===== config.mk =====
export PLATFORM = ihp-sg13g2
export DESIGN_NAME = uart_tx_frame_serializer_flat
export DESIGN_NICKNAME = d
export VERILOG_FILES = /design/src/rtl/uart_tx_pkg.sv /design/src/rtl/uart_tx_frame_serializer_if.sv /design/src/rtl/uart_tx_shift_reg.sv /design/src/rtl/uart_tx_frame_serializer.sv /design/src/flat_wrapper.sv
export SDC_FILE = /design/constraint.sdc
export NUM_CORES = 1
export LEC_CHECK = 0
export BUFFER_PORTS_ARGS = -buffer_cell sg13g2_buf_2
export CORE_MARGIN = 25
export CORE_UTILIZATION = 45
export DETAILED_ROUTE_END_ITERATION = 10
export PLACE_DENSITY = 0.76
export REMOVE_ABC_BUFFERS = 1
export SLEW_MARGIN = 20
export SYNTH_ARGS = -nofsm -noshare
export SYNTH_HDL_FRONTEND = slang
export SYNTH_HIERARCHICAL = 1
export SYNTH_SLANG_ARGS = --single-unit

===== constraint.sdc =====
create_clock -name CLK -period 2.8 [get_ports CLK]
set_clock_uncertainty 0.2 [all_clocks]
set_input_delay 0.14 -clock CLK [delete_from_list [all_inputs] [get_ports CLK]]
set_output_delay 0.14 -clock CLK [all_outputs]
set_load 0.02 [all_outputs]

===== src/rtl/uart_tx_pkg.sv =====
// Shared types and constants for the framed UART transmitter.
// frame_bits() gives the frame length in baud ticks.
package uart_tx_pkg;

    typedef enum logic [2:0] {
        IDLE,
        START,
        DATA,
        PARITY,
        STOP1,
        STOP2
    } tx_state_e;

    localparam logic PAR_EVEN = 1'b0;
    localparam logic PAR_ODD  = 1'b1;

    function automatic int unsigned frame_bits(input int unsigned data_w,
                                               input logic        par_en,
                                               input logic        stop2);
        return 32'd1 + data_w + {31'd0, par_en} + 32'd1 + {31'd0, stop2};
    endfunction

endpackage


===== src/rtl/uart_tx_frame_serializer_if.sv =====
// Word handshake and per-frame configuration between the TX data source
// and the frame serializer.
interface uart_tx_frame_serializer_if #(
    parameter int DATA_W = 8
);
    logic [DATA_W-1:0] P_Data;
    logic              Data_Valid;
    logic              Data_Ready;
    logic              Par_En;
    logic              Par_Typ;
    logic              Stop2;
    logic              Msb_First;

    modport master (
        output P_Data, Data_Valid, Par_En, Par_Typ, Stop2, Msb_First,
        input  Data_Ready
    );

    modport slave (
        input  P_Data, Data_Valid, Par_En, Par_Typ, Stop2, Msb_First,
        output Data_Ready
    );
endinterface


===== src/rtl/uart_tx_shift_reg.sv =====
// Data shift register for the UART frame: loads a word with its direction
// and parity sense, shifts one bit per enabled baud tick.
module uart_tx_shift_reg #(
    parameter int DATA_W = 8
) (
    input  logic              clk,
    input  logic              rst,
    input  logic              load,
    input  logic              shift,
    input  logic              msb_first,
    input  logic              par_typ,
    input  logic [DATA_W-1:0] data_in,
    output logic              cur_bit,
    output logic              nxt_bit,
    output logic              parity
);

    logic [DATA_W-1:0] shift_q, shift_d;
    logic              msb_q, msb_d;
    logic              parity_q, parity_d;

    // NOTE: every always_comb output gets a default first so no path can infer a latch.
    always_comb begin
        shift_d  = shift_q;
        msb_d    = msb_q;
        parity_d = parity_q;
        if (load) begin
            shift_d  = data_in;
            msb_d    = msb_first;
            parity_d = (^data_in) ^ par_typ;
        end else if (shift) begin
            shift_d = msb_q ? {shift_q[DATA_W-2:0], 1'b0} : {1'b0, shift_q[DATA_W-1:1]};
        end
    end

    // NOTE: state flops use non-blocking assignments so all registers update together.
    always_ff @(posedge clk) begin
        if (rst) begin
            shift_q  <= '0;
            msb_q    <= 1'b0;
            parity_q <= 1'b0;
        end else begin
            shift_q  <= shift_d;
            msb_q    <= msb_d;
            parity_q <= parity_d;
        end
    end

    // nxt_bit is the bit on the line after this edge, so the top can register it.
    assign cur_bit = msb_q ? shift_q[DATA_W-1] : shift_q[0];
    assign nxt_bit = shift ? (msb_q ? shift_q[DATA_W-2] : shift_q[1]) : cur_bit;
    assign parity  = parity_q;

endmodule


===== src/rtl/uart_tx_frame_serializer.sv =====
// Framed UART transmitter: start bit, DATA_W data bits, optional parity and
// one or two stop bits, paced by an external one-cycle baud tick.
module uart_tx_frame_serializer
    import uart_tx_pkg::*;
#(
    parameter int DATA_W = 8
) (
    input  logic                        CLK,
    input  logic                        RST,
    input  logic                        Enable,
    uart_tx_frame_serializer_if.slave   tx,
    output logic                        Serial_Data,
    output logic                        Busy,
    output logic                        Done
);

    localparam int                CNT_W    = $clog2(DATA_W + 1);
    localparam logic [CNT_W-1:0]  LAST_BIT = CNT_W'(DATA_W - 1);

    tx_state_e         state_q, state_d;
    logic [CNT_W-1:0]  cnt_q, cnt_d;
    logic              par_en_q, par_en_d;
    logic              stop2_q, stop2_d;
    logic              serial_q, serial_d;
    logic              done_q, done_d;

    logic              accept;
    logic              sr_shift;
    logic              sr_cur_bit;
    logic              sr_nxt_bit;
    logic              sr_parity;

    assign accept   = tx.Data_Valid && (state_q == IDLE);
    assign sr_shift = (state_q == DATA) && Enable;

    uart_tx_shift_reg #(
        .DATA_W (DATA_W)
    ) u_shift_reg (
        .clk       (CLK),
        .rst       (RST),
        .load      (accept),
        .shift     (sr_shift),
        .msb_first (tx.Msb_First),
        .par_typ   (tx.Par_Typ),
        .data_in   (tx.P_Data),
        .cur_bit   (sr_cur_bit),
        .nxt_bit   (sr_nxt_bit),
        .parity    (sr_parity)
    );

    always_comb begin
        state_d  = state_q;
        cnt_d    = cnt_q;
        par_en_d = par_en_q;
        stop2_d  = stop2_q;
        done_d   = 1'b0;
        serial_d = 1'b1;

        case (state_q)
            IDLE: begin
                if (accept) begin
                    state_d  = START;
                    cnt_d    = '0;
                    par_en_d = tx.Par_En;
                    stop2_d  = tx.Stop2;
                end
            end
            START: begin
                if (Enable) state_d = DATA;
            end
            DATA: begin
                if (Enable) begin
                    if (cnt_q == LAST_BIT) begin
                        cnt_d   = '0;
                        state_d = par_en_q ? PARITY : STOP1;
                    end else begin
                        cnt_d = cnt_q + CNT_W'(1);
                    end
                end
            end
            PARITY: begin
                if (Enable) state_d = STOP1;
            end
            STOP1: begin
                if (Enable) begin
                    if (stop2_q) begin
                        state_d = STOP2;
                    end else begin
                        state_d = IDLE;
                        done_d  = 1'b1;
                    end
                end
            end
            STOP2: begin
                if (Enable) begin
                    state_d = IDLE;
                    done_d  = 1'b1;
                end
            end
            default: state_d = IDLE;
        endcase

        // Line value is computed from the next state so the output flop is glitch-free.
        case (state_d)
            START:   serial_d = 1'b0;
            DATA:    serial_d = sr_nxt_bit;
            PARITY:  serial_d = sr_parity;
            default: serial_d = 1'b1;
        endcase
    end

    always_ff @(posedge CLK) begin
        if (RST) begin
            state_q  <= IDLE;
            cnt_q    <= '0;
            par_en_q <= 1'b0;
            stop2_q  <= 1'b0;
            serial_q <= 1'b1;
            done_q   <= 1'b0;
        end else begin
            state_q  <= state_d;
            cnt_q    <= cnt_d;
            par_en_q <= par_en_d;
            stop2_q  <= stop2_d;
            serial_q <= serial_d;
            done_q   <= done_d;
        end
    end

    assign tx.Data_Ready = (state_q == IDLE);
    assign Busy          = (state_q != IDLE);
    assign Serial_Data   = serial_q;
    assign Done          = done_q;

    logic unused_cur_bit;
    assign unused_cur_bit = sr_cur_bit;

endmodule


===== src/flat_wrapper.sv =====
// flat-port wrapper written by rule: the top's interface ports become plain ports
module uart_tx_frame_serializer_flat import uart_tx_pkg::*;
#(
    parameter int DATA_W = 8
)
  (CLK, RST, Enable, Serial_Data, Busy, Done, tx_P_Data, tx_Data_Valid, tx_Par_En, tx_Par_Typ, tx_Stop2, tx_Msb_First, tx_Data_Ready);
  uart_tx_frame_serializer_if #(.DATA_W(DATA_W)) tx_i ();
  input  logic CLK;
  input  logic RST;
  input  logic Enable;
  output logic Serial_Data;
  output logic Busy;
  output logic Done;
  input wire logic [$bits(tx_i.P_Data)-1:0] tx_P_Data;
  input wire logic [$bits(tx_i.Data_Valid)-1:0] tx_Data_Valid;
  input wire logic [$bits(tx_i.Par_En)-1:0] tx_Par_En;
  input wire logic [$bits(tx_i.Par_Typ)-1:0] tx_Par_Typ;
  input wire logic [$bits(tx_i.Stop2)-1:0] tx_Stop2;
  input wire logic [$bits(tx_i.Msb_First)-1:0] tx_Msb_First;
  output wire logic [$bits(tx_i.Data_Ready)-1:0] tx_Data_Ready;
  assign tx_i.P_Data = tx_P_Data;
  assign tx_i.Data_Valid = tx_Data_Valid;
  assign tx_i.Par_En = tx_Par_En;
  assign tx_i.Par_Typ = tx_Par_Typ;
  assign tx_i.Stop2 = tx_Stop2;
  assign tx_i.Msb_First = tx_Msb_First;
  assign tx_Data_Ready = tx_i.Data_Ready;
  uart_tx_frame_serializer #(.DATA_W(DATA_W)) u_core (.CLK(CLK), .RST(RST), .Enable(Enable), .tx(tx_i), .Serial_Data(Serial_Data), .Busy(Busy), .Done(Done));
endmodule

===== ihp-sg13g2_excerpts/config.mk =====
# From ihp-sg13g2/config.mk (excerpt)
# A value set with ?= is a default, which the design's own settings replace.
export DONT_USE_CELLS += \
sg13g2_lgcp_1 \
sg13g2_sighold \
sg13g2_slgcp_1 \
sg13g2_dfrbp_2
export MIN_ROUTING_LAYER    ?= Metal2
export MAX_ROUTING_LAYER    ?= Metal5

===== ihp-sg13g2_excerpts/tech.lef =====
# From ihp-sg13g2/lef/sg13g2_tech.lef (excerpt)
LAYER Metal2
  TYPE ROUTING ;
  DIRECTION VERTICAL ;
  PITCH 0.48 ;
  WIDTH 0.20 ;
END Metal2
LAYER Metal3
  TYPE ROUTING ;
  DIRECTION HORIZONTAL ;
  PITCH 0.42 ;
  WIDTH 0.20 ;
END Metal3
LAYER Metal4
  TYPE ROUTING ;
  DIRECTION VERTICAL ;
  PITCH 0.48 ;
  WIDTH 0.20 ;
END Metal4
LAYER Metal5
  TYPE ROUTING ;
  DIRECTION HORIZONTAL ;
  PITCH 0.42 ;
  WIDTH 0.20 ;
END Metal5
# From ihp-sg13g2/lef/sg13g2_stdcell.lef (excerpt)
SITE CoreSite
  CLASS CORE ;
  SIZE 0.48 BY 3.78 ;
END CoreSite

===== ihp-sg13g2_excerpts/setRC.tcl =====
# From ihp-sg13g2/setRC.tcl (excerpt)
# kohm/um and pF/um, for estimates until the routed wires are extracted.
set_layer_rc -layer Metal2 -resistance 2.53519E-03 -capacitance 1.69121E-04
set_layer_rc -layer Metal3 -resistance 1.54329E-03 -capacitance 1.82832E-04
set_layer_rc -layer Metal4 -resistance 6.31424E-04 -capacitance 1.66454E-04
set_layer_rc -layer Metal5 -resistance 6.84051E-04 -capacitance 8.57431E-05
set_wire_rc -signal -resistance 2.07259E-03 -capacitance 1.73072E-04
set_wire_rc -clock -resistance 2.48603E-03 -capacitance 1.44812E-04

===== ihp-sg13g2_excerpts/cells.lib =====
/* Parts of the Liberty data used for synthesis and timing (excerpt, values as in the source).
   Cells: for some kinds of gate, the type with the most total area after synthesis of the first
   run. It also covers part of the worst setup path after synthesis of the first run. Delay tables
   are given for some arcs of that path, cut to the rows and columns near its slews and loads.
   Everything else is left out. */
/* ihp-sg13g2/lib/sg13g2_stdcell_typ_1p20V_25C.lib */
library (sg13g2_stdcell_typ_1p20V_25C) {
  delay_model : table_lookup;
  capacitive_load_unit (1,pf);
  leakage_power_unit : "1pW";
  time_unit : "1ns";
  voltage_unit : "1V";
  nom_temperature : 25;
  nom_voltage : 1.2;
  operating_conditions (sg13g2_stdcell_typ_1p20V_25C) {
    process : 1;
    temperature : 25;
    voltage : 1.2;
  }
  lu_table_template (TIMING_DELAY_7x7ds1) {
    variable_1 : input_net_transition;
    variable_2 : total_output_net_capacitance;
  }
  cell (sg13g2_a21oi_1) {
    area : 9.072;
    cell_leakage_power : 114.477;
    pin (Y) {
      direction : "output";
      function : "!((A1*A2)+B1)";
      timing () {
        related_pin : "A1";
        timing_sense : negative_unate;
        timing_type : combinational;
        cell_fall (TIMING_DELAY_7x7ds1) {
          index_1 ("0.0186, 0.0966");
          index_2 ("0.001, 0.0234");
          values ( \
            "0.0394872, 0.134277", \
            "0.0686326, 0.176287" \
          );
        }
      }
    }
    pin (A1) {
      direction : "input";
      capacitance : 0.00301392;
    }
    pin (A2) {
      direction : "input";
      capacitance : 0.00304949;
    }
    pin (B1) {
      direction : "input";
      capacitance : 0.00287829;
    }
  }
  cell (sg13g2_buf_4) {
    area : 14.5152;
    pin (X) {
      direction : "output";
      function : "A";
      timing () {
        related_pin : "A";
        timing_sense : positive_unate;
        timing_type : combinational;
        cell_rise (TIMING_DELAY_7x7ds1) {
          index_1 ("0.0186, 0.0966, 0.174, 0.3294, 0.6408");
          index_2 ("0.001, 0.0936, 0.156");
          values ( \
            "0.0708627, 0.146472, 0.190494", \
            "0.112562, 0.189354, 0.233147", \
            "0.142069, 0.221334, 0.264958", \
            "0.186016, 0.270647, 0.313167", \
            "0.250398, 0.343617, 0.387176" \
          );
        }
      }
    }
    pin (A) {
      direction : "input";
      capacitance : 0.00370215;
    }
  }
  cell (sg13g2_dfrbpq_1) {
    area : 48.9888;
    cell_leakage_power : 510.516;
    pin (Q) {
      direction : "output";
      function : "IQ";
      timing () {
        related_pin : "CLK";
        timing_sense : non_unate;
        timing_type : rising_edge;
        cell_rise (TIMING_DELAY_7x7ds1) {
          index_1 ("0.0186, 0.0966");
          index_2 ("0.001, 0.0234, 0.039, 0.0648");
          values ( \
            "0.156312, 0.221556, 0.264872, 0.336742", \
            "0.193883, 0.259702, 0.303134, 0.374646" \
          );
        }
      }
    }
    pin (CLK) {
      direction : "input";
      capacitance : 0.00276968;
    }
    pin (D) {
      direction : "input";
      capacitance : 0.00141962;
    }
    pin (RESET_B) {
      direction : "input";
      capacitance : 0.00508666;
    }
    ff (IQ,IQN) {
      clear : "RESET_B'";
      clocked_on : "CLK";
      next_state : "D";
    }
  }
  cell (sg13g2_inv_4) {
    area : 10.8864;
    pin (Y) {
      direction : "output";
      function : "!(A)";
      timing () {
        related_pin : "A";
        timing_sense : negative_unate;
        timing_type : combinational;
        cell_fall (TIMING_DELAY_7x7ds1) {
          index_1 ("0.0966, 0.174");
          index_2 ("0.001, 0.0936");
          values ( \
            "0.0319803, 0.117677", \
            "0.0399339, 0.151627" \
          );
        }
      }
    }
    pin (A) {
      direction : "input";
      capacitance : 0.0112211;
    }
  }
  cell (sg13g2_nor2_1) {
    area : 7.2576;
    cell_leakage_power : 82.9235;
    pin (Y) {
      direction : "output";
      function : "!(A+B)";
    }
    pin (A) {
      direction : "input";
      capacitance : 0.00304068;
    }
    pin (B) {
      direction : "input";
      capacitance : 0.00291906;
    }
  }
  cell (sg13g2_nor4_1) {
    area : 10.8864;
    pin (Y) {
      direction : "output";
      function : "!(A+B+C+D)";
      timing () {
        related_pin : "D";
        timing_sense : negative_unate;
        timing_type : combinational;
        cell_rise (TIMING_DELAY_7x7ds1) {
          index_1 ("0.0186, 0.0966");
          index_2 ("0.001, 0.0234");
          values ( \
            "0.0712824, 0.340684", \
            "0.0957404, 0.36616" \
          );
        }
      }
    }
    pin (A) {
      direction : "input";
      capacitance : 0.00298675;
    }
    pin (B) {
      direction : "input";
      capacitance : 0.003003;
    }
    pin (C) {
      direction : "input";
      capacitance : 0.00297233;
    }
    pin (D) {
      direction : "input";
      capacitance : 0.00283259;
    }
  }
}

# The excerpt's cells in the synthesized netlist of the first run
# cell_type count total_area_um2
set synth_cell_usage {}
lappend synth_cell_usage {dfrbpq_1 21 1028.8}
lappend synth_cell_usage {a21oi_1 26 235.9}
lappend synth_cell_usage {nor2_1 21 152.4}
lappend synth_cell_usage {buf_4 2 29.0}
lappend synth_cell_usage {inv_4 2 21.8}
lappend synth_cell_usage {nor4_1 2 21.8}
lappend synth_cell_usage {{other types (27)} 80 923.5}
lappend synth_cell_usage {total 154 2413.1}

# Slew, load and delay along the worst setup path after synthesis of the first run
# Ideal clock, no wire load.
dict set report synth_launch {
  path_kind {reg-to-reg}
  launch_clk_at_ns 0.0000
}
# cell_type arc edges in_slew_ns fanout load_pF arc_delay_ns
set synth_arcs {}
lappend synth_arcs {dfrbpq_1 {CLK -> Q} {rise -> rise} 0.0000 8 0.0346 0.2435}
lappend synth_arcs {inv_4 {A -> Y} {rise -> fall} 0.1478 5 0.0174 0.0555}
lappend synth_arcs {nor4_2 {B -> Y} {fall -> rise} 0.0398 4 0.0152 0.1984}
lappend synth_arcs {buf_4 {A -> X} {rise -> rise} 0.1879 9 0.0264 0.1679}
lappend synth_arcs {buf_4 {A -> X} {rise -> rise} 0.0503 10 0.0301 0.1117}
lappend synth_arcs {a21oi_1 {A1 -> Y} {rise -> fall} 0.0478 2 0.0056 0.0708}
lappend synth_arcs {nor4_1 {D -> Y} {fall -> rise} 0.0572 1 0.0032 0.1096}
lappend synth_arcs {a22oi_1 {B1 -> Y} {rise -> fall} 0.1195 1 0.0027 0.0782}
lappend synth_arcs {a21o_1 {A1 -> X} {fall -> fall} 0.0667 1 0.0014 0.1117}
dict set report synth_path_end {
  arrival_time_ns 1.1472
  required_ns 2.4811
  path_slack_ns 1.3339
}

==> results.md, run 1 <==
* Status: complete, no violations
* Wire length of the first global-routing pass at about 6.9 mm
* Initial antenna violation count at 0
* Die area at approximately 0.015 mm2
* Num CTS Buffers at 5
* Detailed Routing Iterations Pass 1 at 4
* Min Tclk post-route at a little under 2 ns
* Sequential-to-total area share from yosys stat at 42.6%
* Layout Utilization at 60.1%
* Max-Cap Viols at 0
* Tap Count at 0
* Leak pwr at 135 nW
* Int Pwr at approximately 0.55 mW
* Critical path class: reg2reg
* Placed cells at 196
* Post-Synthesis Cells at 154
* CP Cell Sequence: buf_1 -> nor3_2 -> nand2_1 -> inv_1 -> buf_1 -> buf_1 -> nor2_1 -> a21oi_1 -> nor2_1 -> dlygate4sd3_1
* Top cell type's share of synthesized area at 42.6%
* Synthesized cell area at between 0.002 and 0.0025 mm2
* # resized after CTS at 0
* Worst vdd ir at between 1 and 1.5 mV
* Final Cycle Share at between 70% and 80%
* Setup ws final at about 0.82 ns
* Pwr Total at 0.691 mW
* Cell repeated most along the worst path: buf_1
* Worst-path clk slew at ~0.05 ns
* Flops & latches, synth at 21
* Routed WL at 4.24 mm
* Max-fanout violation count at 0
* Io pins at 20
* CP max FO at 8
* Setup tns final at 0 ns
* H-tree depth at 2
* Synth area leaders: dfrbpq_1 43%, a21oi_1 9.8%, nor2_1 6.3%, mux2_1 5.3%, xnor2_1 4.2%
* PortBufs at 19
* Worst-Skew Late Latency at between 0.15 and 0.2 ns
* Root buffer cell: buf_4
* GR Overflow Total at 0
* Seq pwr share at a little under two thirds
* Post-DP HPWL at roughly 3.4 mm
* Post-synthesis cell type count at 33
* Gate power share at between 15 and 20%
* Layout area overhead at 22.9%
* Max_slew headroom at 90.7%
* Clock sink count at 21
* Critical path endpoint category: register
* Syn Area/Cell at approximately 16 um2
* Postcts setup bufs at 0
* Die H at 123 um
* Endpoints failing setup at 0
* Worst Path Arrival at 1.86 ns
* Synth Warn # at 5
* Sw frac at between 15 and 20%
* Die X at approximately 120 um
* Critical Path RT at 2.68 ns
* Starting Density at between 40% and 50%
* DR WL/cell at 19.6 um
* Largest net degree at the start of global routing at 9
* Dpl ws at ~1.2 ns
* WP buf/inv at 5
* Core Region at ~0.005 mm2
* RSZ-0062 raised after global routing: no
* Post-synthesis cell type with the largest combined area: dfrbpq_1
* Via count at about 1200
* Slew @ Worst Pin at 0.234 ns
* Share of post-route cells with drive strength above 1 at around 14%
* Slowest cell on crit path: dlygate4sd3_1
* Net Sw Power at 0.138 mW
* Crit-path leading delay family: buffers and inverters
* Cts hold-fix bufs at 12
* Crit path launch type: register
* Vias in the first global route at 1181
* First DRT Iteration DRCs at slightly above 90
* Post-route ant nets at 0
* Layout Cells excl Fill at 216
* Pins Over Slew Limit at 0
* Row cnt at 18
* GP Congestion at 0.493
* CP max stage delay at roughly 0.37 ns
* Clk pwr share at approximately a fifth
* CTS tree: built
* Max Fclk at 0.504 GHz
* # diodes at 0
* Worst Hold Class: in2reg
* Remaining DRCs at 0
* Maximum clock insertion buffer count at 2
* Total Routing Usage GR at under 10%
* Endpoints failing hold at 0
* Via density at about 5.4
* Layout net count at 231
* Pwr/cell area at 233 mW/mm2
* Ys flop type: dfrbpq_1
==> per-stage QoR <==
step                      hold WS [ns]  cell area, um2
after floorplan               -0.00728            2430
after global routing            0.0261            2960
after global placement          0.0670            2680
after CTS                       0.0167            2960
after detailed placement        0.0812            2680
final                           0.0244            2960
==> final timing paths <==
path / endpoint / cells past startpoint / from / slack [ns]
setup reg to reg: u_core/u_shift_reg/shift_q[6] / 10 / u_core/state_q[2] / 0.82
hold / removal: u_core/Done / 4 / Enable / 0.02
setup / recovery: u_core/u_shift_reg/shift_q[6] / 10 / u_core/state_q[2] / 0.82
hold reg to reg: u_core/cnt_q[3] / 2 / u_core/cnt_q[3] / 0.09
==> layout by cell type (no fill, tap or decap), types with 7 or more instances in the layout <==
master	count
a21oi_1	26
buf_1	11
buf_2	19
dfrbpq_1	21
dlygate4sd3_1	12
inv_1	7
mux2_1	7
nand2_1	9
nand2b_1	7
nor2_1	21
nor2b_1	9
tiehi	21
xnor2_1	7
==> worst reg2reg max path, stage by stage, from the launching register on <==
cell	delay, ns
dfrbpq_1	0.21
buf_1	0.14
nor3_2	0.13
nand2_1	0.15
inv_1	0.14
buf_1	0.17
buf_1	0.18
nor2_1	0.07
a21oi_1	0.07
nor2_1	0.04
dlygate4sd3_1	0.37
==> metal layers <==
layer   vias to the layer above  track usage, %  wire length [um]
Metal5                        -               0                 0
Metal2                      501            10.4              2390
Metal3                       35            6.06              1690
Metal1                      637               -                 -
Metal4                        0          0.0891               163
==> logic make-up (layout without fill, tap and decap cells) <==
group           count (synthesis)  in the layout  share of synthesized area (%)
other cells                     2             21                          0.602
flops                          21             21                           42.6
compound gates                 35             35                           13.9
simple gates                   66             66                           24.7
xor+xnor                       10             10                           6.02
mux                             7              7                           5.26
buf+inv                        13             56                           6.92
==> registers in the layout (all words and copies together) (netlist names) <==
signal and flops:
u_core/u_shift_reg/msb_q 1, u_core/u_shift_reg/shift_q 8, u_core/par_en_q 1, u_core/cnt_q 4, u_core/Serial_Data 1, u_core/Done 1
u_core/u_shift_reg/parity 1, u_core/stop2_q 1, u_core/state_q 3
==> layout make-up <==
cell class | instances | area, um2
clock buffers | 5 | 72.6
clock inverters | 3 | 16.3
fillers | 275 | 1970
inverters | 6 | 43.5
multi-input cells | 118 | 1200
flip-flops and latches | 21 | 1030
tie cells | 21 | 152
repair buffers | 42 | 448
==> cell usage after synthesis, types with 2 or more instances <==
cell type and n:
dfrbpq_1 21, inv_1 4, nand3b_1 3, nand2b_1 7, nor4_1 2, buf_4 2
nand3_1 3, xnor2_1 7, mux2_1 7, nor3_1 4, buf_2 2, a21oi_1 26
nor2b_1 9, inv_4 2, tiehi 2, nand2_1 9, xor2_1 3, a21o_1 3
o21ai_1 4, nor2_1 21
==> power by group through the flow <==
stage	combinational, mW	clock [mW]	sequential (mW)
final	0.111	0.139	0.441
after global routing	0.124	0.158	0.442
after CTS	0.111	0.144	0.441
after detailed placement	0.100	0	0.446
after global placement	0.0971	0	0.445
after floorplan	0.0651	0	0.444
No activity file was read; power rests on OpenSTA's default activity.
==> inputs of run 2 (changes only) <==
- PLACE_DENSITY: 0.76 -> 0.78
- clock period: 2.8 -> 1.75 ns (I/O delays scaled with it)
==> run 2 against run 1 <==
Against the previous run: critical path depth fell by 1; non-clock buffer count stayed put; die area stayed put; first-iteration DRC count is 29% higher; worst hold slack improved by 0.014 ns; largest cell class unchanged; clock power up 58%.
==> results.md, run 2 (synthesized netlist as in run 1, its figures left out) <==
* Status: complete, no violations (unchanged)
* Share of post-route cells with drive strength above 1 at 14.8% (was 14.4%)
* Fin area at 0.00298 mm2 (was 0.00296 mm2)
* Clock sink count at 21 (unchanged)
* Num CTS Buffers at 5 (unchanged)
* Die area at 0.0152 mm2 (unchanged)
* Max FFs per register at 8 (unchanged)
* Wire length of the first global-routing pass at 7.25 mm (was 6.95 mm)
* First DRT Iteration DRCs at 119 (was 92)
* Crit path launch type: register (unchanged)
* Via count at 1212 (was 1173)
* Tap Count at 0 (unchanged)
* Min Tclk post-route at 1.60 ns (was 1.98 ns)
* Remaining DRCs at 0 (unchanged)
* Setup tns final at 0 ns (unchanged)
* Worst Hold Class: in2reg (unchanged)
* Post-DP HPWL at 3.49 mm (was 3.38 mm)
* Worst vdd ir at 3.18 mV (was 1.29 mV)
* Core Region at 0.00493 mm2 (unchanged)
* Io pins at 20 (unchanged)
* Via density at 5.61 (was 5.43)
* H-tree depth at 2 (unchanged)
* Die H at 123 um (unchanged)
* Slew @ Worst Pin at 0.301 ns (was 0.234 ns)
* PortBufs at 19 (unchanged)
* Final Cycle Share at 91.4% (was 70.8%)
* GP Congestion at 0.489 (was 0.493)
* Worst-path clk slew at 0.05 ns (about the same)
* Total Routing Usage GR at 4.11% (was 4.01%)
* Root buffer cell: buf_4 (unchanged)
* CP max FO at 8 (unchanged)
* Critical path endpoint category: register (unchanged)
* Most common cell after layout, fill and taps aside: a21oi_1 (unchanged)
* CTS tree: built (unchanged)
* Vias in the first global route at 1154 (was 1181)
* Max-Cap Viols at 0 (unchanged)
* Max_slew headroom at 88.0% (was 90.7%)
* Routed WL at 4.47 mm (was 4.24 mm)
* Layout area overhead at 23.3% (was 22.9%)
* Critical path startpoint: u_core/state_q[1] (was u_core/state_q[2])
* Die X at 123 um (unchanged)
* Postcts setup bufs at 0 (unchanged)
* Critical Path RT at 1.62 ns (was 2.68 ns)
* RSZ-0062 raised after global routing: no (unchanged)
* Layout net count at 231 (unchanged)
* Filler cell count at 270 (was 275)
* Worst Path Arrival at 1.48 ns (was 1.86 ns)
* GR Overflow Total at 0 (unchanged)
* Hold Startpoint: tx_Data_Valid (was Enable)
* Worst-Skew Late Latency at 0.19 ns (about the same)
* Max Fclk at 0.625 GHz (was 0.504 GHz)
* Post-route ant nets at 0 (unchanged)
* Detailed Routing Iterations Pass 1 at 4 (unchanged)
* Largest registers: u_core/u_shift_reg/shift_q: 8 flops, u_core/cnt_q: 4 flops, u_core/state_q: 3 flops (unchanged)
* Reg2Reg Launch Point: u_core/state_q[1] (was u_core/state_q[2])
* # diodes at 0 (unchanged)
* Leak pwr at 136 nW (was 135 nW)
* Critical path class: reg2reg (unchanged)
* Largest net degree at the start of global routing at 9 (unchanged)
* DP Area at 0.00267 mm2 (was 0.00268 mm2)
* Pwr/cell area at 372 mW/mm2 (was 233 mW/mm2)
* Endpoints failing hold at 0 (unchanged)
* Pins Over Slew Limit at 0 (unchanged)
* Maximum clock insertion buffer count at 2 (unchanged)
* Row cnt at 18 (unchanged)
* DR WL/cell at 20.7 um (was 19.6 um)
* Initial antenna violation count at 0 (unchanged)
* Max-fanout violation count at 0 (unchanged)
* Starting Density at 48.9% (unchanged)
* Endpoints failing setup at 0 (unchanged)
* Largest Register: u_core/u_shift_reg/shift_q (unchanged)
* Commonest non-fill, non-tap cells in the layout: 26 x a21oi_1, 21 x dfrbpq_1, 21 x tiehi, 21 x nor2_1, 20 x buf_2 (was 26 x a21oi_1, 21 x dfrbpq_1, 21 x tiehi, 21 x nor2_1, 19 x buf_2)
-- run 2: stage by stage --
| stage | worst slack [ns] | util [%] | total power, mW | instances | hold slack (ns) |
|---|---|---|---|---|---|
| 2_1_floorplan | 0.136 | - | 0.815 | 166 | -0.0598 |
| 3_3_place_gp | 0.284 | 54.2 | 0.866 | 195 | 0.0429 |
| 3_5_place_dp | 0.192 | 54.2 | 0.874 | 195 | 0.0488 |
| 4_1_cts | 0.177 | 60.3 | 1.11 | 216 | 0.0223 |
| 5_1_grt | 0.0106 | 60.3 | 1.15 | 216 | 0.0431 |
| 6_report | 0.150 | 60.3 | 1.11 | 216 | 0.0384 |
-- run 2: path summary, 6_finish.rpt --
path	to	slack, ns	cells after the start
min reg2reg	u_core/cnt_q[3]	0.09	2
min	u_core/par_en_q	0.04	4
max	u_core/u_shift_reg/shift_q[3]	0.15	9
max reg2reg	u_core/u_shift_reg/shift_q[3]	0.15	9
-- run 2: per-layer routing --
| layer | global-route usage, % | routed length, um |
|---|---|---|
| Metal2 | 11.6 | 2580 |
| Metal3 | 5.51 | 1760 |
| Metal4 | 0 | 127 |
| Metal5 | 0 | 0 |
-- run 2: final cells by class --
type | count | area, um2 | share of cell area, %
multi-input combinational | 118 | 1200 | 40.4
inverter | 6 | 43.5 | 1.46
tie | 21 | 152 | 5.12
clock inverter | 3 | 16.3 | 0.549
sequential | 21 | 1030 | 34.6
timing repair buffer | 42 | 459 | 15.4
clock buffer | 5 | 72.6 | 2.44
-- run 2: power breakdown --
group          switching (mW)  internal [mW]
Clock                   0.109          0.110
Sequential             0.0197          0.686
Combinational          0.0918         0.0890
Total                   0.220          0.885
-- run 2: timing repair --
action                    in CTS  in global routing
hold endpoints to repair      13                  0
gates resized for setup        0                  0
hold buffers                  13                  0
-- run 2: worst max-delay path, cell delays in order, from the launching register on --
cell and delay (ns):
dfrbpq_1 0.29, inv_4 0.07, nor4_2 0.29, buf_2 0.20, buf_1 0.13, nor2b_1 0.06, a21oi_1 0.08, nor2_1 0.05
a21oi_1 0.07, nor2_1 0.04
==> inputs of run 3 (changes only) <==
- CTS_BUF_LIST: unset -> sg13g2_buf_16
- SETUP_SLACK_MARGIN: unset -> 0.1
==> run 3 against run 2 <==
Against the previous run: setup slack better by 0.11 ns; sequential share of layout area is 1.8 points lower; first-iteration DRC count is 13% higher; critical endpoint is now u_core/u_shift_reg/shift_q[0]; design area is 5.6% higher; combinational power hardly changed; via count is 0.33% higher; clock power grew to 2.6 times the previous value; flip-flop and latch count stayed put; power is 32% higher.
==> results.md, run 3 (synthesized netlist as in run 1, its figures left out) <==
* Status: complete, no violations (unchanged)
* Pwr Total at 1.46 mW (was 1.11 mW)
* GR Overflow Total at 0 (unchanged)
* Slew @ Worst Pin at 0.243 ns (was 0.301 ns)
* Worst vdd ir at 6.81 mV (was 3.18 mV)
* Critical path endpoint category: register (unchanged)
* Die area at 0.0152 mm2 (unchanged)
* Sw frac at 18.0% (was 19.9%)
* Pins Over Slew Limit at 0 (unchanged)
* Layout net count at 234 (was 231)
* Layout Cells excl Fill at 219 (was 216)
* PortBufs at 19 (unchanged)
* Int Pwr at 1.20 mW (was 0.885 mW)
* CTS tree: built (unchanged)
* Post-route ant nets at 0 (unchanged)
* Placed cells at 195 (unchanged)
* Grt Metal2 use at 11.9% (was 11.6%)
* Crit path launch type: register (unchanged)
* Max Fclk at 0.669 GHz (was 0.625 GHz)
* Wire length of the first global-routing pass at 7.39 mm (was 7.25 mm)
* Total Routing Usage GR at 4.28% (was 4.11%)
* Tap Count at 0 (unchanged)
* Cell repeated most along the worst path: a21oi_1
* Min Tclk post-route at 1.49 ns (was 1.60 ns)
* Largest registers: u_core/u_shift_reg/shift_q: 8 flops, u_core/cnt_q: 4 flops, u_core/state_q: 3 flops (unchanged)
* Gate power share at 12.4% (was 16.4%)
* Hold slack at 0.0333 ns (was 0.0384 ns)
* Layout Utilization at 63.7% (was 60.3%)
* Setup tns final at 0 ns (unchanged)
* Slowest cell on crit path: dfrbpq_1 (unchanged)
* DR WL/cell at 20.9 um (was 20.7 um)
* Via density at 5.55 (was 5.61)
* WP buf/inv at 2 (was 3)
* Max_slew headroom at 90.3% (was 88.0%)
* Critical path class: reg2reg (unchanged)
* Share of post-route cells with drive strength above 1 at 14.6% (was 14.8%)
* CP max FO at 8 (unchanged)
* Die H at 123 um (unchanged)
* Clock sink count at 21 (unchanged)
* Num CTS Buffers at 5 (unchanged)
* Leak pwr at 131 nW (was 136 nW)
* Vias in the first global route at 1172 (was 1154)
* Endpoints failing hold at 0 (unchanged)
* Net Sw Power at 0.264 mW (was 0.220 mW)
* Most common cell after layout, fill and taps aside: a21oi_1 (unchanged)
* Filler cell count at 256 (was 270)
* Worst-Skew Late Latency at 0.13 ns (was 0.19 ns)
* # resized after CTS at 0 (unchanged)
* Die X at 123 um (unchanged)
* # diodes at 0 (unchanged)
* Post-DP HPWL at 3.49 mm (unchanged)
* Row cnt at 18 (unchanged)
* Commonest non-fill, non-tap cells in the layout: 26 x a21oi_1, 21 x dfrbpq_1, 21 x tiehi, 21 x nor2_1, 20 x buf_2 (unchanged)
* Root buffer cell: buf_16 (was buf_4)
* Worst Hold Class: in2reg (unchanged)
* Worst-path clk slew at 0.02 ns (was 0.05 ns)
* Core Region at 0.00493 mm2 (unchanged)
* Initial antenna violation count at 0 (unchanged)
* Busiest layer in global routing: Metal2 (unchanged)
* Max FFs per register at 8 (unchanged)
* Via count at 1216 (was 1212)
* Crit-path leading delay family: simple AND/OR/NAND/NOR gates (unchanged)
* Largest Register: u_core/u_shift_reg/shift_q (unchanged)
* GRT Metal3 Usage at 5.92% (was 5.51%)
* RSZ-0062 raised after global routing: no (unchanged)
* Pwr/cell area at 466 mW/mm2 (was 372 mW/mm2)
* Seq pwr share at 48.5% (was 63.8%)
* H-tree depth at 2 (unchanged)
* Maximum clock insertion buffer count at 2 (unchanged)
* Clk pwr share at 39.1% (was 19.8%)
* Final Cycle Share at 85.4% (was 91.4%)
* Largest net degree at the start of global routing at 9 (unchanged)
* Detailed Routing Iterations Pass 1 at 4 (unchanged)
* GP Congestion at 0.489 (unchanged)
* Starting Density at 48.9% (unchanged)
* Routed WL at 4.57 mm (was 4.47 mm)
* Max-fanout violation count at 0 (unchanged)
* Worst Path Arrival at 1.30 ns (was 1.48 ns)
* Io pins at 20 (unchanged)
* Layout area overhead at 30.2% (was 23.3%)
* Max-Cap Viols at 0 (unchanged)
* CP Cell Sequence: nor3_2 -> nand2_1 -> inv_1 -> buf_1 -> a21oi_1 -> a21oi_1 -> nor2_1 (was inv_4 -> nor4_2 -> buf_2 -> buf_1 -> nor2b_1 -> a21oi_1 -> nor2_1 -> a21oi_1 -> nor2_1)
* CP max stage delay at 0.26 ns (was 0.29 ns)
* Remaining DRCs at 0 (unchanged)
* GR Metal4 Demand/Resource at 0% (unchanged)
* Critical Path RT at 1.56 ns (was 1.62 ns)
* Endpoints failing setup at 0 (unchanged)
* First DRT Iteration DRCs at 134 (was 119)
run 3: changes by cell type in the layout (fill, tap and decap cells not counted), sizes merged:
cell / before / now
buf: 34 / 38
dlygate4sd3: 13 / 12
run 3: power by group through the flow:
stage / logic (mW) / clock network, mW / registers, mW
2_1_floorplan: 0.104 / 0 / 0.711
4_1_cts: 0.178 / 0.584 / 0.709
3_3_place_gp: 0.154 / 0 / 0.712
3_5_place_dp: 0.161 / 0 / 0.714
5_1_grt: 0.199 / 0.607 / 0.712
6_report: 0.181 / 0.572 / 0.710
run 3: through the flow:
| step | setup WS [ns] | cell area [um2] |
|---|---|---|
| floorplan | 0.136 | 2430 |
| global placement | 0.284 | 2670 |
| detailed placement | 0.192 | 2670 |
| CTS | 0.182 | 3110 |
| global route | 0.155 | 3140 |
| finish | 0.255 | 3140 |
run 3: final timing paths:
| check | from | to | slack [ns] | cells past startpoint |
|---|---|---|---|---|
| setup reg to reg | u_core/state_q[1] | u_core/u_shift_reg/shift_q[0] | 0.26 | 7 |
| hold / removal | Enable | u_core/Done | 0.03 | 4 |
| setup / recovery | u_core/state_q[1] | u_core/u_shift_reg/shift_q[0] | 0.26 | 7 |
| hold reg to reg | u_core/cnt_q[3] | u_core/cnt_q[3] | 0.09 | 2 |
run 3: final cells by class:
type	instances	area, um2	share of cell area [%]
Timing Repair Buffer	45	472	15.0
Tie cell	21	152	4.85
Multi-Input combinational cell	118	1200	38.3
Clock inverter	3	16.3	0.520
Inverter	6	43.5	1.39
Clock buffer	5	227	7.22
Sequential cell	21	1030	32.7
run 3: what timing repair did:
item / in CTS / in global routing
setup endpoints to repair: 0 / 3
hold endpoints to repair: 11 / 0
hold buffers: 12 / 0
setup buffers: 0 / 4
run 3: worst reg2reg max path, stage delays in order, from the launching register on:
cell and delay (ns):
dfrbpq_1 0.26, nor3_2 0.17, nand2_1 0.16, inv_1 0.17, buf_1 0.20, a21oi_1 0.07
a21oi_1 0.09, nor2_1 0.06
run 3: routing by layer:
| metal | vias up | wire (um) |
|---|---|---|
| Metal5 | - | 0 |
| Metal2 | 537 | 2660 |
| Metal3 | 33 | 1790 |
| Metal4 | 0 | 117 |
| Metal1 | 646 | - |
